<file path="config.mk">
export PLATFORM = ihp-sg13g2
export DESIGN_NAME = wb_arbiter
export DESIGN_NICKNAME = d
export VERILOG_FILES = /design/src/rtl/wb_arbiter_pkg.sv /design/src/rtl/wb_fifo.sv /design/src/rtl/wb_arbiter.sv
export SDC_FILE = /design/constraint.sdc
export NUM_CORES = 1
export LEC_CHECK = 0
export ABC_AREA = 0
export BUFFER_PORTS_ARGS = -buffer_cell sg13g2_buf_2
export CORE_ASPECT_RATIO = 1.25
export CORE_MARGIN = 24
export CORE_UTILIZATION = 61
export CTS_CLUSTER_SIZE = 8
export DETAILED_ROUTE_END_ITERATION = 12
export GPL_TIMING_DRIVEN = 0
export PLACE_DENSITY = 0.95
export SLEW_MARGIN = 20
export SYNTH_ARGS = -nofsm -noshare
export SYNTH_HDL_FRONTEND = slang
export SYNTH_SLANG_ARGS = --single-unit
export TNS_END_PERCENT = 1
</file>
<file path="constraint.sdc">
create_clock -name clk -period 2.1 [get_ports clk]
set_input_delay 0.63 -clock clk [delete_from_list [all_inputs] [get_ports clk]]
set_output_delay 0.63 -clock clk [all_outputs]
set_load 0.02 [all_outputs]
</file>
<file path="src/rtl/wb_arbiter_pkg.sv">
// Shared CPU write-back types.
//   REG_ADDR_W / XLEN : register-file address and data widths
//   wb_req_t          : one write request {valid, addr, data}. It is used by the primary
//                       stream, the secondary stream and the register-file write port.
//   fifo_entry_t      : secondary FIFO slot. stored = slot occupied, req.valid = live
//                       (not yet superseded by a younger primary write).
package wb_arbiter_pkg;

    localparam int unsigned REG_ADDR_W = 5;
    localparam int unsigned XLEN       = 32;

    typedef struct packed {
        logic                  valid;
        logic [REG_ADDR_W-1:0] addr;
        logic [XLEN-1:0]       data;
    } wb_req_t;

    typedef struct packed {
        logic    stored;
        wb_req_t req;
    } fifo_entry_t;

endpackage

</file>
<file path="src/rtl/wb_fifo.sv">
// Secondary write-back FIFO with a live bit on each entry.
//   clk, rst_n            : clock and synchronous active-low reset
//   push_i, push_*_i      : enqueue {addr, data}. The new entry starts live. Ignored when full.
//   pop_i                 : drop the head entry. Ignored when empty.
//   kill_i, kill_addr_i   : clear the live bit of every stored entry that targets
//                           kill_addr_i. An entry pushed in the same cycle is not affected.
//   chk_addr_i            : address lookup. chk_pending_o = a stored live entry targets it.
//   head_o                : head entry. head_o.valid is its live bit.
//   count_o, full_o, empty_o : occupancy. Killed entries are included.
module wb_fifo
    import wb_arbiter_pkg::*;
#(
    parameter int unsigned DEPTH = 4
) (
    input  logic                       clk,
    input  logic                       rst_n,
    input  logic                       push_i,
    input  logic [REG_ADDR_W-1:0]      push_addr_i,
    input  logic [XLEN-1:0]            push_data_i,
    input  logic                       pop_i,
    input  logic                       kill_i,
    input  logic [REG_ADDR_W-1:0]      kill_addr_i,
    input  logic [REG_ADDR_W-1:0]      chk_addr_i,
    output logic                       chk_pending_o,
    output wb_req_t                    head_o,
    output logic [$clog2(DEPTH):0]     count_o,
    output logic                       full_o,
    output logic                       empty_o
);

    localparam int unsigned PtrW = $clog2(DEPTH);
    localparam int unsigned CntW = PtrW + 1;
    localparam logic [CntW-1:0] FullCnt = CntW'(DEPTH);
    localparam logic [CntW-1:0] CntOne  = CntW'(1);
    localparam logic [PtrW-1:0] PtrOne  = PtrW'(1);

    fifo_entry_t       mem_q [DEPTH];
    fifo_entry_t       mem_d [DEPTH];
    logic [PtrW-1:0]   rd_ptr_q, rd_ptr_d;
    logic [PtrW-1:0]   wr_ptr_q, wr_ptr_d;
    logic [CntW-1:0]   count_q, count_d;
    logic              push_ok, pop_ok;

    assign full_o  = (count_q == FullCnt);
    assign empty_o = (count_q == '0);
    assign count_o = count_q;
    assign head_o  = mem_q[rd_ptr_q].req;

    assign push_ok = push_i && !full_o;
    assign pop_ok  = pop_i && !empty_o;

    always_comb begin
        mem_d    = mem_q;
        rd_ptr_d = rd_ptr_q;
        wr_ptr_d = wr_ptr_q;
        count_d  = count_q;

        // Kill looks only at entries already stored, so it runs before the push below.
        if (kill_i) begin
            for (int i = 0; i < DEPTH; i++) begin
                if (mem_q[i].stored && (mem_q[i].req.addr == kill_addr_i)) begin
                    mem_d[i].req.valid = 1'b0;
                end
            end
        end

        if (pop_ok) begin
            mem_d[rd_ptr_q].stored    = 1'b0;
            mem_d[rd_ptr_q].req.valid = 1'b0;
            rd_ptr_d                  = rd_ptr_q + PtrOne;
        end

        // A push writes a free slot, which cannot be the head being popped.
        if (push_ok) begin
            mem_d[wr_ptr_q].stored    = 1'b1;
            mem_d[wr_ptr_q].req.valid = 1'b1;
            mem_d[wr_ptr_q].req.addr  = push_addr_i;
            mem_d[wr_ptr_q].req.data  = push_data_i;
            wr_ptr_d                  = wr_ptr_q + PtrOne;
        end

        if (push_ok && !pop_ok) begin
            count_d = count_q + CntOne;
        end else if (!push_ok && pop_ok) begin
            count_d = count_q - CntOne;
        end
    end

    always_comb begin
        chk_pending_o = 1'b0;
        for (int i = 0; i < DEPTH; i++) begin
            if (mem_q[i].stored && mem_q[i].req.valid && (mem_q[i].req.addr == chk_addr_i)) begin
                chk_pending_o = 1'b1;
            end
        end
        // Register 0 is never a real destination.
        if (chk_addr_i == '0) begin
            chk_pending_o = 1'b0;
        end
    end

    always_ff @(posedge clk) begin
        if (!rst_n) begin
            for (int i = 0; i < DEPTH; i++) begin
                mem_q[i] <= '0;
            end
            rd_ptr_q <= '0;
            wr_ptr_q <= '0;
            count_q  <= '0;
        end else begin
            for (int i = 0; i < DEPTH; i++) begin
                mem_q[i] <= mem_d[i];
            end
            rd_ptr_q <= rd_ptr_d;
            wr_ptr_q <= wr_ptr_d;
            count_q  <= count_d;
        end
    end

endmodule

</file>
<file path="src/rtl/wb_arbiter.sv">
// Write-back arbiter. It merges the primary pipeline stream and the buffered
// secondary (long-latency) stream into the single register-file write port.
//   clk, rst_n                  : clock and synchronous active-low reset
//   p_valid/p_addr/p_data       : primary request. It has priority and is never stalled.
//   s_valid/s_ready/s_addr/s_data : secondary handshake. Entries go to a DEPTH-entry FIFO.
//   wb_we/wb_addr/wb_data       : registered register-file write port
//   chk_addr/chk_pending        : hazard lookup over live queued writes
//   stall_req                   : registered. Set after MAX_WAIT blocked cycles of the FIFO head.
//   count                       : FIFO occupancy. Killed entries are included.
module wb_arbiter
    import wb_arbiter_pkg::*;
#(
    parameter int unsigned DEPTH    = 4,
    parameter int unsigned MAX_WAIT = 8
) (
    input  logic                       clk,
    input  logic                       rst_n,
    input  logic                       p_valid,
    input  logic [REG_ADDR_W-1:0]      p_addr,
    input  logic [XLEN-1:0]            p_data,
    input  logic                       s_valid,
    output logic                       s_ready,
    input  logic [REG_ADDR_W-1:0]      s_addr,
    input  logic [XLEN-1:0]            s_data,
    output logic                       wb_we,
    output logic [REG_ADDR_W-1:0]      wb_addr,
    output logic [XLEN-1:0]            wb_data,
    input  logic [REG_ADDR_W-1:0]      chk_addr,
    output logic                       chk_pending,
    output logic                       stall_req,
    output logic [$clog2(DEPTH):0]     count
);

    localparam int unsigned WaitW = (MAX_WAIT < 1) ? 1 : $clog2(MAX_WAIT + 1);
    localparam logic [WaitW-1:0] WaitMax = WaitW'(MAX_WAIT);
    localparam logic [WaitW-1:0] WaitOne = WaitW'(1);

    wb_req_t          wb_q, wb_d;
    wb_req_t          head;
    logic [WaitW-1:0] wait_q, wait_d;
    logic             stall_q, stall_d;

    logic             fifo_full, fifo_empty, fifo_chk;
    logic             push, pop, kill;

    // A full FIFO stays unready even when the head pops in the same cycle.
    assign s_ready = rst_n && !fifo_full;
    // Writes to r0 are accepted but never stored.
    assign push    = s_valid && s_ready && (s_addr != '0);
    assign pop     = !p_valid && !fifo_empty;
    // A granted primary write supersedes older queued writes to the same register.
    assign kill    = p_valid && (p_addr != '0);

    wb_fifo #(
        .DEPTH (DEPTH)
    ) u_fifo (
        .clk           (clk),
        .rst_n         (rst_n),
        .push_i        (push),
        .push_addr_i   (s_addr),
        .push_data_i   (s_data),
        .pop_i         (pop),
        .kill_i        (kill),
        .kill_addr_i   (p_addr),
        .chk_addr_i    (chk_addr),
        .chk_pending_o (fifo_chk),
        .head_o        (head),
        .count_o       (count),
        .full_o        (fifo_full),
        .empty_o       (fifo_empty)
    );

    assign chk_pending = rst_n && fifo_chk;

    always_comb begin
        // Address and data hold their last values on idle slots.
        wb_d       = wb_q;
        wb_d.valid = 1'b0;
        if (p_valid) begin
            if (p_addr != '0) begin
                wb_d.valid = 1'b1;
                wb_d.addr  = p_addr;
                wb_d.data  = p_data;
            end
        end else if (pop) begin
            // A killed head uses its slot but does not write.
            if (head.valid) begin
                wb_d.valid = 1'b1;
                wb_d.addr  = head.addr;
                wb_d.data  = head.data;
            end
        end
    end

    always_comb begin
        wait_d = wait_q;
        if (fifo_empty || pop) begin
            wait_d = '0;
        end else if (p_valid && (wait_q != WaitMax)) begin
            wait_d = wait_q + WaitOne;
        end
        // Registered together with wait_q, so stall_req tracks wait_q >= MAX_WAIT.
        stall_d = (wait_d >= WaitMax);
    end

    always_ff @(posedge clk) begin
        if (!rst_n) begin
            wb_q    <= '0;
            wait_q  <= '0;
            stall_q <= 1'b0;
        end else begin
            wb_q    <= wb_d;
            wait_q  <= wait_d;
            stall_q <= stall_d;
        end
    end

    assign wb_we     = wb_q.valid;
    assign wb_addr   = wb_q.addr;
    assign wb_data   = wb_q.data;
    assign stall_req = stall_q;

endmodule

</file>
[Yosys cells after proc, flatten, opt, wreduce, memory -nomap -nowiden]
Cells that the tools add are included.
Storage, ports and cells
  register bits after elaboration: 206
  word-level logic and storage cells: 130
Operators by class
  add/sub/neg operators: 5
  $lt $le $gt $ge: 5
  equality and inequality tests: 11
  mux-type cells: 44
  bitwise logic cells: 2
  reductions and logical operators: 39
Operator list (count)
  $bwmux 156: 6
  $demux 39 s2: 6
  $mux 156: 2
  $mux 38: 8
  $bmux 39 s2: 1
  $mux 39: 2
  $eq 5x5->1: 8
  $mux 37: 1
  $mux 32: 1
  $logic_and 1x1->1: 25
  $mux 1: 13
  $reduce_bool 5->1: 2
  $mux 4: 2
  $ge 3x3->1 const B: 2
  $lt 3x1->1 const B: 2
  $mux 3: 2
  $not 2->3: 2
  $reduce_bool 2->1: 3
  $logic_not 1->1: 5
  $logic_not 5->1: 1
  $add 2x1->2 const B: 2
  $add 4x1->4 const B: 1
  $ge 4x4->1 const B: 1
  $ne 4x4->1 const B: 1
  other kinds (7): 7

[Longest topological paths before layout]
  word-level depth: 13
  depth in mapped cells: 8

[Cells and area by module]
From an unflattened synthesis, not the netlist that was laid out.
Second synthesis, totals
  cells, all modules: 1097
  area, all modules: 20299.7 µm²
Modules (own cells, without submodules)
  wb_fifo: times used 1, cells each 892, area an instance 16369.3 µm², sequential area each 7985.2 µm²
  wb_arbiter: times used 1, cells each 205, area an instance 3930.4 µm², sequential area each 2057.5 µm²

[Least setup slack after synthesis]
OpenSTA, ideal clock, no wires.
  kind: input to output
  start: in chk_addr[2]
  end: out chk_pending
  arrival time: 1376 ps
  data required time: 1470 ps
  slack: 94 ps
  cell stages on the path: 5
  path buffers: 1
  cells stage by stage: buf_1 -> xor2_1 -> nor4_1 -> a22oi_1 -> a221oi_1
Between the ends
  longest elaborated chain between the ends: 8
  elaborated cells between the ends (all ways): 15
RTL lines
  from (decl): line wb_arbiter.sv:28  | input logic [REG_ADDR_W-1:0] chk_addr,
  $eq 5x5->1: line wb_fifo.sv:92  | if (mem_q[i].stored && mem_q[i].req.valid && (mem_q[i].req.addr == chk_addr_i)) begin
  $logic_and 1x1->1: line wb_fifo.sv:92
  $mux 1 (4 in series): line wb_fifo.sv:92
  $mux 1 *: line wb_fifo.sv:97  | if (chk_addr_i == '0) begin
  $logic_and 1x1->1 *: line wb_arbiter.sv:73  | assign chk_pending = rst_n && fifo_chk;
  to (decl): line wb_arbiter.sv:29  | output logic chk_pending,
Mark *: on every way between the ends. The rest lies on a longest branch, timed or not.

[Final worst setup path]
  start: in rst_n
  end: reg u_fifo.mem_q[127] (netlist name)
Between the ends
  longest elaborated chain between the ends: 5
RTL lines
  from (decl): line wb_arbiter.sv:17  | input logic rst_n,
  $logic_and 1x1->1: line wb_arbiter.sv:47  | assign s_ready = rst_n && !fifo_full;
  $logic_and 1x1->1 (2 in series): line wb_arbiter.sv:49  | assign push = s_valid && s_ready && (s_addr != '0);
  $logic_and 1x1->1: line wb_fifo.sv:49  | assign push_ok = push_i && !full_o;
  $mux 156: line wb_fifo.sv:74  | if (push_ok) begin
  to (signal, indexed assignment): line wb_fifo.sv:112  | mem_q[i] <= mem_d[i];
  to (decl): line wb_fifo.sv:37  | fifo_entry_t mem_q [DEPTH];
Parallel ways exist; a longest one is shown, timed or not.
A chain may end at the register's enable or synchronous reset.

==> impl_metrics.py <==
metrics = {
    "status": {
        "status": "finished, violations left",
        "violations": "negative setup slack",
    },
    "synth": {
        "synth_area_um2": 19800,
        "yosys_warnings": 1,
        "synth_area_leaders": "dfrbpq_1 (51%), nand3_1 (10%), mux4_1 (7.3%)",
        "yosysSeqAreaShare_pct": 50.8,
        "synth.largest_area_cell": "dfrbpq_1",
        "synthSimpleGateAreaFrac_pct": 21.7,
        "synth_cells": 1100,
        "ys.flop_type": "dfrbpq_1",
        "synth_compound_area_share_pct": 8.84,
        "synth_comb_area_leader": "simple AND/OR/NAND/NOR gates",
        "synth.top_cell.area_share_pct": 50.8,
        "synth_cell_types": 31,
        "synth_seq_cells": 205,
        "synth_area_per_cell_um2": 18.0,
        "synth_xor_xnor_area_share_pct": 3.23,
        "synth_mux_area_share_pct": 7.51,
    },
    "clock_tree": {
        "numCtsBuffers": 31,
        "numClockSinks": 205,
        "clk_latency_ns": 0.30,
        "ctsLongestPathBuffers": 3,
        "cts_hold_repair.buffers": 0,
        "cts_max_level": 2,
        "clk_pin_slew_ns": 0.03,
        "root_buffer": "buf_8",
        "cts_tree": "done",
    },
    "placement": {
        "dpl.cell_count": 1520,
        "gp_congestion": 0.500,
        "place_hpwl_mm": 42.5,
        "placedInstanceArea_um2": 23000,
        "port_buffers": 114,
    },
    "timing": {
        "hold_viol": 0,
        "finalSetupViolCount": 38,
        "fin_skew_ns": 0.00843,
        "period_needed_ns": 2.19,
        "rsz0062_at_grt": "yes",
        "drv_fanout": 0,
        "tightest_slew_ns": 0.457,
        "slew_viol_final": 0,
        "setup_slack_ns": -0.0907,
        "min_period_over_period_pct": 104,
        "max_slew_margin_pct": 81.8,
        "timing.fmax_mhz": 456,
    },
    "floorplanning": {
        "ios": 127,
        "core_area_um2": 31600,
        "die_h_um": 249,
        "fp.dieArea_um2": 52100,
        "row_count": 52,
        "die_w_um": 209,
        "start_util_pct": 62.5,
        "taps": 0,
    },
    "layout": {
        "area_growth_pct": 24.5,
        "fill_cells": 1129,
        "antennaDiodeCount": 0,
        "drive_gt1_share_pct": 15.9,
        "nets": 1637,
        "final_cell_area_um2": 24600,
        "final_cells": 1555,
    },
    "power_and_ir_drop": {
        "p_leak_nw": 641,
        "powerDensity_nw_per_um2": 399,
        "ir_drop_v": 0.00728,
    },
    "detailed_routing": {
        "drt-metal2-wl_mm": 26.3,
        "drt_pass1_iterations": 5,
        "wl_metal3_mm": 22.4,
        "ant_nets": 0,
        "vias_per_cell": 7.18,
        "top_layer": "Metal5",
        "remaining_drc_errors": 0,
        "dr_total_vias": 11200,
        "dr.first_iter.drc_count": 1262,
        "wl_metal4_mm": 9.46,
        "drt-total-wl_mm": 58.4,
        "routedWlPerCell_um": 37.6,
    },
    "global_routing": {
        "grt_max_degree": 9,
        "gr-usage-all-layers_pct": 14.1,
        "antenna_found_initial": 0,
        "grt_pass1_wl_mm": 83.5,
        "overflow": 0,
        "grt_pass1_vias": 10400,
    },
    "critical_path": {
        "cp.required_ns": 2.23,
        "crit_type": "in2reg",
        "cp-start-kind": "input port",
        "cp_max_fo": 8,
        "arrival_ns": 2.32,
        "endpoint_kind": "flop",
    },
    "hold_path": {
        "hold_class": "reg2reg",
    },
    "run": {
        "cap_violations": 0,
    },
}
## synth_stat cells, drive strengths merged, types with 10 or more instances
| library cell | number |
|---|---|
| buf | 120 |
| dfrbpq | 205 |
| inv | 10 |
| mux4 | 38 |
| nand2 | 187 |
| nand3 | 220 |
| nand4 | 37 |
| nor2 | 16 |
| nor4 | 11 |
| o21ai | 156 |
| xnor2 | 11 |
| xor2 | 33 |
## kinds of logic (layout without fill, tap and decap cells)
family                 count (synthesis)  in the layout
AND/OR/NAND/NOR                      496            496
XOR/XNOR                              44             44
other                                  1            205
AO/OA/AOI/OAI                        184            184
flip-flops                           205            205
multiplexers                          40             40
buffers and inverters                130            381
## routing by layer
layer | global-route usage (%) | vias to the layer above
Metal5 | 0 | -
Metal4 | 3.33 | 43
Metal3 | 19.0 | 1110
Metal2 | 36.4 | 5194
Metal1 | - | 4821
## placed cells by master, fill, tap and decap left out, types with 2 or more instances in the layout
cell and n:
dfrbpq_1 205, inv_1 9, buf_8 37, buf_16 29, o21ai_1 156, a221oi_1 8, and2_2 2, nand4_1 37
a22oi_1 5, and3_1 8, nor2_1 15, and4_1 3, nor3_1 3, buf_1 131, mux2_1 2, mux4_1 38
nor4_1 7, xor2_1 33, a21o_1 7, buf_2 156, nand3_1 220, nor4_2 4, and2_1 4, xnor2_1 11
tiehi 205, a21oi_1 8, or4_1 2, buf_4 18, nand2_1 187
## power breakdown
group          switching, W  internal (W)
Clock               0.00119       0.00213
Combinational      0.000544      0.000391
Sequential        0.0000741       0.00548
## layout make-up
type,count,area (um^2),share of cell area [%]
Multi-Input combinational cell,764,8200,33.3
Clock buffer,34,1410,5.74
Sequential cell,205,10000,40.8
Inverter,10,56.2,0.229
Buffer,120,1580,6.42
Timing Repair Buffer,217,1830,7.42
Tie cell,205,1490,6.05
## worst max-delay path, cell delays in order
cell	delay [ns]
buf_4	0.09
buf_4	0.14
nand2_1	0.08
a221oi_1	0.16
buf_2	0.16
buf_8	0.09
buf_2	0.16
buf_8	0.12
buf_4	0.15
buf_8	0.10
buf_1	0.17
nand3_1	0.14
o21ai_1	0.12
## metrics by stage
stage	utilization [%]	total power (W)	TNS, ns	hold slack [ns]	setup slack, ns
after floorplan	-	0.00612	0	0.272	0.0944
after global placement	70.5	0.00636	-0.108	0.281	-0.108
after detailed placement	72.8	0.00645	-74.10	0.287	-0.724
after CTS	77.5	0.00971	-0.0924	0.294	-0.0518
after global routing	77.8	0.00997	-2.36	0.303	-0.125
final	77.8	0.00982	-0.981	0.295	-0.0907
## sequential cells by signal, summed over array words and instances (netlist names)
name	cells
u_fifo.count_o	3
u_fifo.mem_q	156
u_fifo.rd_ptr_q	2
u_fifo.wr_ptr_q	2
wait_q	4
wb_addr	5
wb_data	32
wb_we	1
## final timing paths
path	from	to	slack, ns	depth (start not counted)
max reg2reg	u_fifo.count_o[0]$_SDFFE_PN0P_	u_fifo.mem_q[127]$_SDFFE_PN0P_	0.14	11
max	rst_n	u_fifo.mem_q[127]$_SDFFE_PN0P_	-0.09	13
min reg2reg	u_fifo.mem_q[134]$_SDFFE_PN0P_	u_fifo.mem_q[134]$_SDFFE_PN0P_	0.29	2
min	u_fifo.mem_q[134]$_SDFFE_PN0P_	u_fifo.mem_q[134]$_SDFFE_PN0P_	0.29	2
## what timing repair did
action / in CTS / in global routing
gates resized for setup: 22 / 14
setup buffers: 0 / 1
pin swaps: 3 / 6
setup endpoints to repair: 113 / 55
Power figures use the tool's default switching activity.
